<file path="src/rtl/multicycle_ctrl_pkg.sv">
// Shared encodings for the multi-cycle controller: opcodes, FSM states, datapath selects.
// No logic; constants only.
// Backpressure: n/a.
package multicycle_ctrl_pkg;

    localparam logic [2:0] OPC_RTYPE = 3'b000;
    localparam logic [2:0] OPC_LW    = 3'b001;
    localparam logic [2:0] OPC_SW    = 3'b010;
    localparam logic [2:0] OPC_BEQ   = 3'b011;
    localparam logic [2:0] OPC_J     = 3'b100;
    localparam logic [2:0] OPC_ADDI  = 3'b101;
    localparam logic [2:0] OPC_ILL   = 3'b110;
    localparam logic [2:0] OPC_HALT  = 3'b111;

    localparam logic [1:0] ALUOP_ADD  = 2'b00;
    localparam logic [1:0] ALUOP_SUB  = 2'b01;
    localparam logic [1:0] ALUOP_FUNC = 2'b10;

    localparam logic [1:0] SRCB_REG   = 2'b00;
    localparam logic [1:0] SRCB_FOUR  = 2'b01;
    localparam logic [1:0] SRCB_IMM   = 2'b10;
    localparam logic [1:0] SRCB_BRTGT = 2'b11;

    localparam logic [1:0] PCSRC_ALU    = 2'b00;
    localparam logic [1:0] PCSRC_ALUOUT = 2'b01;
    localparam logic [1:0] PCSRC_JUMP   = 2'b10;

    // Encoding 4'hF is deliberately unused; it recovers to IDLE.
    typedef enum logic [3:0] {
        S_IDLE     = 4'd0,
        S_FETCH    = 4'd1,
        S_DECODE   = 4'd2,
        S_MEMADDR  = 4'd3,
        S_MEMREAD  = 4'd4,
        S_MEMWB    = 4'd5,
        S_MEMWRITE = 4'd6,
        S_EXEC     = 4'd7,
        S_RWB      = 4'd8,
        S_BRANCH   = 4'd9,
        S_JUMP     = 4'd10,
        S_ADDI_EX  = 4'd11,
        S_ADDI_WB  = 4'd12,
        S_HALT     = 4'd13,
        S_ILLEGAL  = 4'd14
    } state_t;

endpackage

</file>
<file path="src/rtl/ctrl_output_decode.sv">
// Pure combinational state -> datapath strobe table (Moore outputs).
// Latency: zero (combinational from the state register).
// Backpressure: none.
module ctrl_output_decode
    import multicycle_ctrl_pkg::*;
(
    input  logic [3:0] state,
    output logic [1:0] ALUOp,
    output logic [1:0] ALUSrcB,
    output logic [1:0] PCSource,
    output logic       RegDst,
    output logic       MemtoReg,
    output logic       MemRead,
    output logic       MemWrite,
    output logic       IorD,
    output logic       RegWrite,
    output logic       IRWrite,
    output logic       PCWrite,
    output logic       PCWriteCond,
    output logic       ALUSrcA
);

    always_comb begin
        ALUOp       = ALUOP_ADD;
        ALUSrcB     = SRCB_REG;
        PCSource    = PCSRC_ALU;
        RegDst      = 1'b0;
        MemtoReg    = 1'b0;
        MemRead     = 1'b0;
        MemWrite    = 1'b0;
        IorD        = 1'b0;
        RegWrite    = 1'b0;
        IRWrite     = 1'b0;
        PCWrite     = 1'b0;
        PCWriteCond = 1'b0;
        ALUSrcA     = 1'b0;
        case (state)
            S_FETCH: begin
                MemRead  = 1'b1;
                IRWrite  = 1'b1;
                ALUSrcB  = SRCB_FOUR;
                PCWrite  = 1'b1;
                PCSource = PCSRC_ALU;
            end
            S_DECODE:   ALUSrcB = SRCB_BRTGT;
            S_MEMADDR: begin
                ALUSrcA = 1'b1;
                ALUSrcB = SRCB_IMM;
            end
            S_MEMREAD: begin
                MemRead = 1'b1;
                IorD    = 1'b1;
            end
            S_MEMWB: begin
                RegWrite = 1'b1;
                MemtoReg = 1'b1;
            end
            S_MEMWRITE: begin
                MemWrite = 1'b1;
                IorD     = 1'b1;
            end
            S_EXEC: begin
                ALUSrcA = 1'b1;
                ALUOp   = ALUOP_FUNC;
            end
            S_RWB: begin
                RegWrite = 1'b1;
                RegDst   = 1'b1;
            end
            S_BRANCH: begin
                ALUSrcA     = 1'b1;
                ALUOp       = ALUOP_SUB;
                PCWriteCond = 1'b1;
                PCSource    = PCSRC_ALUOUT;
            end
            S_JUMP: begin
                PCWrite  = 1'b1;
                PCSource = PCSRC_JUMP;
            end
            S_ADDI_EX: begin
                ALUSrcA = 1'b1;
                ALUSrcB = SRCB_IMM;
            end
            S_ADDI_WB:  RegWrite = 1'b1;
            default: ;
        endcase
    end

endmodule

</file>
<file path="src/rtl/multicycle_control.sv">
// Moore FSM sequencing the 16-bit multi-cycle datapath, with run gating, sticky halt/illegal and fetch counter.
// Latency: outputs follow the state register; opcode is sampled in DECODE only.
// Backpressure: run=0 parks the FSM in IDLE after the current instruction retires.
module multicycle_control
    import multicycle_ctrl_pkg::*;
#(
    parameter int CNT_WIDTH       = 16,
    parameter bit HALT_ON_ILLEGAL = 1'b1
) (
    input  logic                 clock,
    input  logic                 reset_n,
    input  logic                 run,
    input  logic [2:0]           opcode,
    output logic [1:0]           ALUOp,
    output logic [1:0]           ALUSrcB,
    output logic [1:0]           PCSource,
    output logic                 RegDst,
    output logic                 MemtoReg,
    output logic                 MemRead,
    output logic                 MemWrite,
    output logic                 IorD,
    output logic                 RegWrite,
    output logic                 IRWrite,
    output logic                 PCWrite,
    output logic                 PCWriteCond,
    output logic                 ALUSrcA,
    output logic                 halted,
    output logic                 illegal_op,
    output logic [CNT_WIDTH-1:0] instr_count,
    output logic [3:0]           state_dbg
);

    state_t state, next_state, wrap_state;
    logic   mem_is_load;

    always_ff @(posedge clock or negedge reset_n) begin
        if (!reset_n) begin
            state       <= S_IDLE;
            mem_is_load <= 1'b0;
            instr_count <= '0;
        end else begin
            state <= next_state;
            if (state == S_DECODE)
                mem_is_load <= (opcode == OPC_LW);
            // Counted on entry so the FETCH cycle already shows its own instruction.
            if (next_state == S_FETCH)
                instr_count <= instr_count + CNT_WIDTH'(1);
        end
    end

    // WRAP is not a real state: end-of-instruction resolves straight to FETCH or IDLE.
    assign wrap_state = run ? S_FETCH : S_IDLE;

    always_comb begin
        next_state = S_IDLE;
        case (state)
            S_IDLE:   next_state = run ? S_FETCH : S_IDLE;
            S_FETCH:  next_state = S_DECODE;
            S_DECODE: begin
                case (opcode)
                    OPC_RTYPE:       next_state = S_EXEC;
                    OPC_LW, OPC_SW:  next_state = S_MEMADDR;
                    OPC_BEQ:         next_state = S_BRANCH;
                    OPC_J:           next_state = S_JUMP;
                    OPC_ADDI:        next_state = S_ADDI_EX;
                    OPC_HALT:        next_state = S_HALT;
                    default:         next_state = HALT_ON_ILLEGAL ? S_ILLEGAL : wrap_state;
                endcase
            end
            S_MEMADDR:  next_state = mem_is_load ? S_MEMREAD : S_MEMWRITE;
            S_MEMREAD:  next_state = S_MEMWB;
            S_EXEC:     next_state = S_RWB;
            S_ADDI_EX:  next_state = S_ADDI_WB;
            S_MEMWB, S_MEMWRITE, S_RWB, S_BRANCH, S_JUMP, S_ADDI_WB:
                        next_state = wrap_state;
            S_HALT:     next_state = S_HALT;
            S_ILLEGAL:  next_state = S_ILLEGAL;
            default:    next_state = S_IDLE;
        endcase
    end

    // HALT and ILLEGAL are absorbing, so the state itself holds the sticky flags.
    assign halted     = (state == S_HALT);
    assign illegal_op = (state == S_ILLEGAL);
    assign state_dbg  = state;

    ctrl_output_decode u_decode (
        .state       (state),
        .ALUOp       (ALUOp),
        .ALUSrcB     (ALUSrcB),
        .PCSource    (PCSource),
        .RegDst      (RegDst),
        .MemtoReg    (MemtoReg),
        .MemRead     (MemRead),
        .MemWrite    (MemWrite),
        .IorD        (IorD),
        .RegWrite    (RegWrite),
        .IRWrite     (IRWrite),
        .PCWrite     (PCWrite),
        .PCWriteCond (PCWriteCond),
        .ALUSrcA     (ALUSrcA)
    );

endmodule

</file>
<file path="config.mk">
export PLATFORM = asap7
export DESIGN_NAME = multicycle_control
export DESIGN_NICKNAME = d
export VERILOG_FILES = /design/src/rtl/multicycle_ctrl_pkg.sv /design/src/rtl/ctrl_output_decode.sv /design/src/rtl/multicycle_control.sv
export SDC_FILE = /design/constraint.sdc
export NUM_CORES = 1
export LEC_CHECK = 0
export ABC_CLOCK_PERIOD_IN_PS = 690
export BUFFER_PORTS_ARGS = -buffer_cell BUFx2_ASAP7_75t_R
export CAP_MARGIN = 0
export CELL_PAD_IN_SITES_DETAIL_PLACEMENT = 0
export CELL_PAD_IN_SITES_GLOBAL_PLACEMENT = 1
export CORE_MARGIN = 1.2
export CORE_UTILIZATION = 40
export CORNER = WC
export CTS_CLUSTER_SIZE = 24
export DETAILED_ROUTE_END_ITERATION = 10
export PLACE_DENSITY_LB_ADDON = 0.1
export RECOVER_POWER = 25
export SKIP_LAST_GASP = 1
export SLEW_MARGIN = 20
export SYNTH_ARGS = -nofsm -noshare
export SYNTH_HDL_FRONTEND = slang
export SYNTH_SLANG_ARGS = --single-unit
</file>
<file path="constraint.sdc">
# times in ps, capacitances in fF
create_clock -name clock -period 690 [get_ports clock]
set_clock_uncertainty 10 [all_clocks]
set_input_delay 138 -clock clock [delete_from_list [all_inputs] [get_ports clock]]
set_output_delay 138 -clock clock [all_outputs]
set_load 3 [all_outputs]
</file>
After elaboration in Yosys (flattened, before gate mapping)
Index checks and enable logic that the tools add are counted.

Input port bits: 6. Register bits after elaboration: 21. Output and inout port bits: 38. Logic and storage cells: 52.

Mux-type cells: 17. Eq/ne operators: 21. $add $sub $neg: 1. Reduce and logical (&&, ||, !) cells: 10.

Operator list (number): $pmux W4 S9 (1); $eq A4 B4 Y1 const B (7); $pmux W4 S6 (1); $add A16 B1 Y16 const B (1); $eq A4 B3 Y1 const B (4); $mux W1 (11); $reduce_or A2 Y1 (5); $eq A3 B3 Y1 const B (3); $eq A4 B1 Y1 const B (2); $eq A4 B2 Y1 const B (2); $pmux W2 S2 (2); $reduce_or A7 Y1 (1); $eq A3 B2 Y1 const B (2); $pmux W2 S3 (1); $logic_not A4 Y1 (1); $reduce_or A4 Y1 (1); $eq A3 B1 Y1 const B (1); $logic_not A3 Y1 (1); $reduce_or A3 Y1 (1); $mux W2 (1).

Depth between registers and ports, before layout
Gate-level depths: netlist of run 1.

Word-level depth: 5. Gate-level depth with buffers: 7. Gate-level depth less buffers: 5.

Modules after synthesis
Synthesis of run 1 repeated with hierarchy kept, for this count alone.

Cells, all modules: 152. Area, all modules: 20.237 um^2.

By module, submodules not included: multicycle_control (times used 1, cells each 121, area each 17.540 um^2, sequential area each 7.961 um^2); ctrl_output_decode (times used 1, cells each 31, area each 2.697 um^2, sequential area each 0.000 um^2).

Worst setup path after synthesis of run 1
Ideal clock, no wire load.

Path kind: register to output. Start point: reg state[3] (netlist: state_dbg[3]). End point: out ALUOp[0]. Setup slack: 184.7 ps. Required time: 542.0 ps. Buffers on the path: 2. Arrival: 357.3 ps. Stages on the path, launching flop included: 6. Cell sequence: DFFASRHQNx1 -> BUFx2 -> INVx1 -> AND2x2 -> AND3x1 -> BUFx2.

Longest elaborated chain between the ends: 2.

Ends and longest elaborated chain: start, declared (RTL line multicycle_control.sv:33) `state_t state, next_state, wrap_state;`; start signal, assigned (RTL line multicycle_control.sv:42) `state <= next_state;`; $eq A4 B4 Y1 or $eq A4 B3 Y1 (tied branches) (RTL line ctrl_output_decode.sv:37) `case (state)`; $pmux W2 S2 (*) (RTL line ctrl_output_decode.sv:37); end, declared (RTL line multicycle_control.sv:14) `output logic [1:0] ALUOp,`.

Every way passes the cells marked *; elsewhere a longest branch is shown, timed or not.

Worst setup path in the final report of run 1
Start point: reg state[0] (netlist: state_dbg[0]). End point: out ALUSrcB[0].

Longest elaborated chain between the ends: 3.

Ends and longest elaborated chain: $eq A4 B2 Y1 or $eq A4 B4 Y1 (tied branches) (RTL line ctrl_output_decode.sv:37); $reduce_or A2 Y1 (no line); $pmux W2 S3 (*) (RTL line ctrl_output_decode.sv:37); end, declared (RTL line multicycle_control.sv:15) `output logic [1:0] ALUSrcB,`.

Marks and branches as above.

==> results.cfg, run 1 <==
[cells_and_area]
instances_no_fill = 252
postLayoutCellArea_um2 = 24.7
antenna_cells = 0
final_nets = 209
area_growth_pct = 24.0
drive_gt1_frac = 0.406

[routing]
drt-total-wl_um = 380
viasPerCell = 5.73
drc = 0
antenna_left = 0
vias = 1443
firstDrtPassIters = 2
drt_iter0_drc = 24
wl_per_cell_um = 1.51

[critical_path]
cp_top_family = flip-flops
path_class = reg2out
worstSetupEndpointType = primary output
startpoint_type = flop
cp.arrival_ps = 488
crit_path_max_fanout = 13
critPathMaxStageDelay_ps = 159
worst_ep_required_time_ps = 542
reg2reg_depth = 5
reg2reg_to = instr_count[13]
slowest_stage = DFFASRHQNx1
worstReg2RegStart = state_dbg[3]
r2r_slack_ps = 159
crit_path_start = state_dbg[0]
worstPathBufferInverterCount = 2
crit_chain = INVx1 -> AND3x1 -> OR2x2 -> BUFx2

[timing]
setup_viol = 0
min_period_ps = 636
relSlewSlack = 0.493
setup_tns_ps = 0
period_share = 0.921
max_freq_mhz = 1570
hold_violations = 0
final-max-slew-violation-count = 0
rsz0062_at_grt = false
tightest_slew_ps = 162

[floorplanning]
start_util = 0.423
rows = 25
dieArea_um2 = 89.3
die_w_um = 9.45
io_pins = 44
die_y_um = 9.45
core_area_um2 = 47.0

[logic_synthesis]
synthFlopType = DFFASRHQNx1
synth_compound_area_frac = 0.128
syn-cell-area_um2 = 19.9
synth_warnings = 1
synthCells = 146
synth_cell_types = 28
async_reset_ff_frac = 1.00
seq_area_frac_synth = 0.400
synth_seq_cells = 21
synth_xor_area_frac = 0.132
synth_comb_area_leader = simple AND/OR/NAND/NOR gates
yosys.area_share.simple = 0.226
syn_area_per_cell_um2 = 0.136
synth_adder_area_share = 0.00660

[clocking]
cts_buffers = 3
cts_setup_buffers = 0
cts_tree = done
cts-root-buf = BUFx2
h-tree-depth = 1
clkTransAtPathRegs_ps = 60
postCtsResizedCells = 0
clock_latency_ps = 71
hold_buffers = 0
clk_path_buf_depth = 2
clock-sinks = 21

[place]
dp_hpwl_um = 303
gp_congestion = 0.513
dp.cells = 248
dpl_cell_area_um2 = 24.3
io_buffer_count = 43

[power]
leakagePower_uw = 0.266
combPwrFrac = 0.615
seqPwrFrac = 0.300
clkPwrFrac = 0.084
switching_share = 0.455
vdd_drop_max_uv = 1510
power_switching_uw = 71.2
p_int_uw = 85.0
pwr_density_cell_nw_per_um2 = 6350

[outcome]
outcome = finished clean

[grt]
track_usage = 0.0538
grt_pass1_vias = 1396
grt_pass1_wl_um = 632
grt_start_max_net_pins = 22
grt.overflow.total = 0

[min_path]
hold_path_class = in2async

[job]
max_cap_violations = 0
## flip-flops by register name, summed over array words and instances, names as in the netlist
signal / flops
state_dbg: 4
mem_is_load: 1
instr_count: 16
## how the worst max path moves through the flow
stage / to / slack [ps] / cells past startpoint
2_1_floorplan: ALUOp[0] / 185 / 5
3_5_place_dp: ALUSrcB[0] / 148 / 4
3_3_place_gp: ALUSrcB[0] / 161 / 4
4_1_cts: ALUSrcB[0] / 54 / 4
6_report: ALUSrcB[0] / 54 / 4
5_1_grt: ALUSrcB[0] / 34 / 4
## power groups by stage
stage | combinational [uW] | clock, uW | sequential (uW)
floorplan | 85.6 | 0 | 40.8
global placement | 96.9 | 0 | 47.6
detailed placement | 96.9 | 0 | 47.8
CTS | 97.3 | 13.6 | 47.0
global route | 101 | 14.3 | 48.1
finish | 96.3 | 13.2 | 47.0
## synthesized netlist by cell type, types with 2 or more instances
cell type | number | area share
INVx1 | 22 | 0.048
DFFASRHQNx1 | 21 | 0.40
XNOR2x2 | 12 | 0.097
AND2x2 | 11 | 0.048
AND3x1 | 10 | 0.044
AO21x1 | 10 | 0.044
BUFx2 | 8 | 0.029
OR3x1 | 8 | 0.035
NOR2x1 | 5 | 0.022
OR5x1 | 5 | 0.029
OA21x2 | 4 | 0.021
OAI21x1 | 4 | 0.023
OR4x1 | 4 | 0.021
NAND2x1 | 3 | 0.013
OR2x2 | 3 | 0.013
XNOR2x1 | 3 | 0.026
BUFx6f | 2 | 0.015
## stage by stage
step	total power [uW]	hold WS, ps	setup WS (ps)	util
floorplan	126	68.5	185	-
global placement	144	74.7	161	0.518
detailed placement	145	74.0	148	0.518
CTS	158	64.7	54.0	0.524
global route	164	62.9	33.9	0.524
finish	156	64.8	54.3	0.524
## kinds of logic (layout without fill, tap and decap cells)
kind of cell / after synthesis / count (layout)
AOI/OAI and AO/OA: 23 / 23
xor gates and xnor gates: 16 / 16
adders and majority gates: 1 / 1
buffers and inverters: 35 / 71
DFF: 21 / 21
other: 1 / 21
and+or+nand+nor: 49 / 49
## cell usage in the layout, fill, tap and decap left out, types with 4 or more instances in the layout
cell type,synthesis,final
OR5x1,5,5
OAI21x1,4,4
OR4x1,4,4
BUFx2,8,47
NOR2x1,5,5
TIEHIx1,1,21
DFFASRHQNx1,21,21
AND3x1,10,10
OR3x1,8,8
INVx1,22,22
OA21x2,4,4
AND2x2,11,11
XNOR2x2,12,12
AO21x1,10,10
## layer usage
metal / share of wire / global-route usage / routed length [um] / up-vias
M1: - / - / - / 559
M2: 0.37 / 0.111 / 139 / 777
M3: 0.49 / 0.109 / 187 / 81
M4: 0.087 / 0.0193 / 33 / 26
M5: 0.050 / 0.0220 / 19 / 0
M6: 0 / 0 / 0 / 0
M7: 0 / 0 / 0 / -
## layout make-up
class                      count  area [um2]
fill                         256        22.4
multi-input combinational     89        9.78
sequential                    21        7.96
timing repair buffer          44        3.21
tap                           50        1.46
inverter                      23        1.02
tie                           21       0.919
clock buffer                   3       0.219
clock inverter                 1      0.0875
Power figures use the tool's default switching activity.
==> inputs of run 2 (changes only) <==
- REMOVE_ABC_BUFFERS: default -> 1
==> results.cfg, run 2 (synthesis results as in run 1) <==
[floorplanning]
die_w_um = 9.45
io_pins = 44
die_y_um = 9.45
dieArea_um2 = 89.3
core_area_um2 = 47.0
rows = 25
start_util = 0.423

[clocking]
clock_latency_ps = 69
cts-root-buf = BUFx2
clk_path_buf_depth = 2
hold_buffers = 0
cts_tree = done
clock-sinks = 21
postCtsResizedCells = 0
clkTransAtPathRegs_ps = 55
cts_setup_buffers = 0
h-tree-depth = 1
cts_buffers = 3

[cells_and_area]
largest_register_ffs = 16
layout_common_cells = BUFx2 (47), INVx1 (22), DFFASRHQNx1 (21), TIEHIx1 (21), XNOR2x2 (12)
drive_gt1_frac = 0.406
final_common_cell = BUFx2
regMostFlops = instr_count
instances_no_fill = 252
postLayoutCellArea_um2 = 24.8
area_growth_pct = 24.6
antenna_cells = 0
final_nets = 209

[place]
io_buffer_count = 43
dpl_cell_area_um2 = 24.3
post-place-ws_ps = 153
gp_congestion = 0.500
dp_hpwl_um = 314
dp.cells = 248

[routing]
wl_m3_um = 195
drt_iter0_drc = 16
firstDrtPassIters = 3
vias = 1464
drc = 0
wl_per_cell_um = 1.56
routedLengthm2_um = 145
wl_m4_um = 34
drt-total-wl_um = 393
viasPerCell = 5.81
antenna_left = 0

[timing]
worst_slack_ps = 61.9
setup_viol = 0
period_share = 0.910
min_period_ps = 628
hold_violations = 0
final-max-slew-violation-count = 0
setup_tns_ps = 0
rsz0062_at_grt = false
relSlewSlack = 0.489
max_freq_mhz = 1590
tightest_slew_ps = 164

[min_path]
hold_path_class = in2async

[grt]
m4_usage = 0.0198
grt.overflow.total = 0
grt_pass1_wl_um = 642
grt_use_m2 = 0.112
grt_pass1_vias = 1423
track_usage = 0.0550
grt_busiest_layer = M3
m3_usage = 0.114
grt_start_max_net_pins = 22

[job]
max_cap_violations = 0

[critical_path]
r2r_slack_ps = 160
cp.arrival_ps = 480
reg2reg_to = instr_count[13]
reg2reg_depth = 5
worst_ep_required_time_ps = 542
path_class = reg2out
worstReg2RegStart = state_dbg[3]
worstSetupEndpointType = primary output
startpoint_type = flop
crit_path_max_fanout = 13

[power]
pwr_density_cell_nw_per_um2 = 6470
total_power_uw = 160
leakagePower_uw = 0.269
vdd_drop_max_uv = 1480

[outcome]
outcome = finished clean
run 2: through the flow:
step / hold slack (ps) / util
after floorplan: 68.5 / -
after global placement: 74.7 / 0.518
after detailed placement: 73.9 / 0.518
after CTS: 68.0 / 0.527
after global routing: 65.5 / 0.527
final: 67.8 / 0.527
run 2: cell type report:
| type | count | area, um2 |
|---|---|---|
| fillers | 279 | 22.2 |
| multi-input cells | 89 | 9.78 |
| inverters | 23 | 1.02 |
| clock buffers | 4 | 0.423 |
| tie cells | 21 | 0.919 |
| well taps | 50 | 1.46 |
| flip-flops and latches | 21 | 7.96 |
| repair buffers | 44 | 3.21 |
run 2: power breakdown:
part | switching [uW] | internal (uW) | total (uW)
clock | 8.27 | 8.26 | 16.5
sequential | 13.1 | 34.2 | 47.3
combinational | 49.4 | 46.7 | 96.3
run 2: layer usage:
layer,part of all wire,vias to the layer above
M7,0,-
M5,0.043,0
M6,0,0
M3,0.50,81
M1,-,561
M4,0.087,27
M2,0.37,795
run 2: how the worst max path moves through the flow:
stage                             to  cells past startpoint          from  slack (ps)
after floorplan           ALUSrcB[0]                      3  state_dbg[0]         163
after global placement    ALUSrcB[0]                      4  state_dbg[0]         165
after detailed placement  ALUSrcB[0]                      4  state_dbg[0]         153
after CTS                 ALUSrcB[0]                      4  state_dbg[0]          62
after global routing      ALUSrcB[0]                      4  state_dbg[0]          39
final                     ALUSrcB[0]                      4  state_dbg[0]          62
run 2: critical path, cell delays in order, from the launching register on:
cell         delay [ps]
DFFASRHQNx1         159
INVx1               102
AND3x1               76
OR2x2                39
BUFx2                34
==> inputs of run 3 (changes only) <==
- PLACE_DENSITY_LB_ADDON: 0.1 -> 0.3
==> results.cfg, run 3 (synthesis results as in run 1) <==
[timing]
tightest_slew_ps = 169
relSlewSlack = 0.471
hold_violations = 0
hold_ws_ps = 69.4
rsz0062_at_grt = false
setup_viol = 0
final-max-slew-violation-count = 0
setup_tns_ps = 0
max_freq_mhz = 1600
period_share = 0.909
min_period_ps = 627

[grt]
grt_pass1_wl_um = 649
grt_pass1_vias = 1401
grt_start_max_net_pins = 22
track_usage = 0.0562
grt.overflow.total = 0

[cells_and_area]
regMostFlops = instr_count
final_nets = 209
layout_common_cells = BUFx2 (48), INVx1 (22), DFFASRHQNx1 (21), TIEHIx1 (21), XNOR2x2 (12)
fillers = 271
antenna_cells = 0
drive_gt1_frac = 0.406
largest_register_ffs = 16
final_common_cell = BUFx2
instances_no_fill = 252
area_growth_pct = 23.9
fin_util = 0.524

[critical_path]
cp_top_family = flip-flops
cp.arrival_ps = 479
critPathMaxStageDelay_ps = 157
startpoint_type = flop
reg2reg_depth = 5
path_class = reg2out
path_depth = 4
slowest_stage = DFFASRHQNx1
crit_chain = INVx1 -> AND3x1 -> OR2x2 -> BUFx2
worst_ep_required_time_ps = 542
worstSetupEndpointType = primary output
crit_path_max_fanout = 13
worstPathBufferInverterCount = 2

[clocking]
cts_setup_buffers = 0
h-tree-depth = 1
clock-sinks = 21
cts_buffers = 3
hold_buffers = 0
cts_tree = done
clkTransAtPathRegs_ps = 54
clk_path_buf_depth = 2
cts-root-buf = BUFx2
clock_latency_ps = 68
postCtsResizedCells = 0

[power]
pwr_density_cell_nw_per_um2 = 6360
leakagePower_uw = 0.265
vdd_drop_max_uv = 1730
total_power_uw = 157

[place]
dp.cells = 248
dp_hpwl_um = 310
io_buffer_count = 43
gp_congestion = 0.517

[floorplanning]
io_pins = 44
die_y_um = 9.45
rows = 25
start_util = 0.423
core_area_um2 = 47.0
dieArea_um2 = 89.3
die_w_um = 9.45

[routing]
drt-total-wl_um = 395
antenna_left = 0
wl_m4_um = 48
firstDrtPassIters = 3
routedLengthm2_um = 142
vias = 1445
viasPerCell = 5.73
wl_m3_um = 190
wl_per_cell_um = 1.57
drt_iter0_drc = 30
drc = 0

[min_path]
hold_path_class = in2async

[outcome]
outcome = finished clean

[job]
max_cap_violations = 0
run 3: changes by cell type in the layout (fill, tap and decap cells not counted):
cell	before	now
BUFx10	1	0
BUFx2	47	48
run 3: final timing paths:
| check | from | end | slack (ps) |
|---|---|---|---|
| min | reset_n | instr_count[14] | 69 |
| max in group asynchronous | reset_n | state_dbg[1] | 562 |
| min in group clock | mem_is_load | mem_is_load | 73 |
| max | state_dbg[0] | ALUSrcB[0] | 63 |
| min reg2reg | mem_is_load | mem_is_load | 73 |
| max reg2reg | state_dbg[3] | instr_count[13] | 154 |
run 3: stage by stage:
stage | setup WS, ps | cell area, um2
3_5_place_dp | 152 | 24.3
4_1_cts | 62.3 | 24.6
3_3_place_gp | 163 | 24.3
2_1_floorplan | 163 | 19.7
6_report | 63.1 | 24.6
5_1_grt | 40.8 | 24.6
run 3: cell type report:
type	instances	area (um2)	share of cell area
Tie cell	21	0.919	0.0373
Tap cell	50	1.46	0.0592
Inverter	23	1.02	0.0414
Timing Repair Buffer	44	3.21	0.130
Multi-Input combinational cell	89	9.78	0.397
Sequential cell	21	7.96	0.323
Clock buffer	4	0.292	0.0118
run 3: power breakdown:
group          leakage (uW)  internal, uW  switching, uW
Combinational         0.213          46.7           49.8
Sequential           0.0480          34.2           13.2
Clock               0.00377          4.60           8.14
run 3: layer usage:
layer / share of wire / track usage
M2: 0.36 / 0.114
M3: 0.48 / 0.109
M4: 0.12 / 0.0308
M5: 0.033 / 0.0215
M6: 0 / 0
M7: 0 / 0
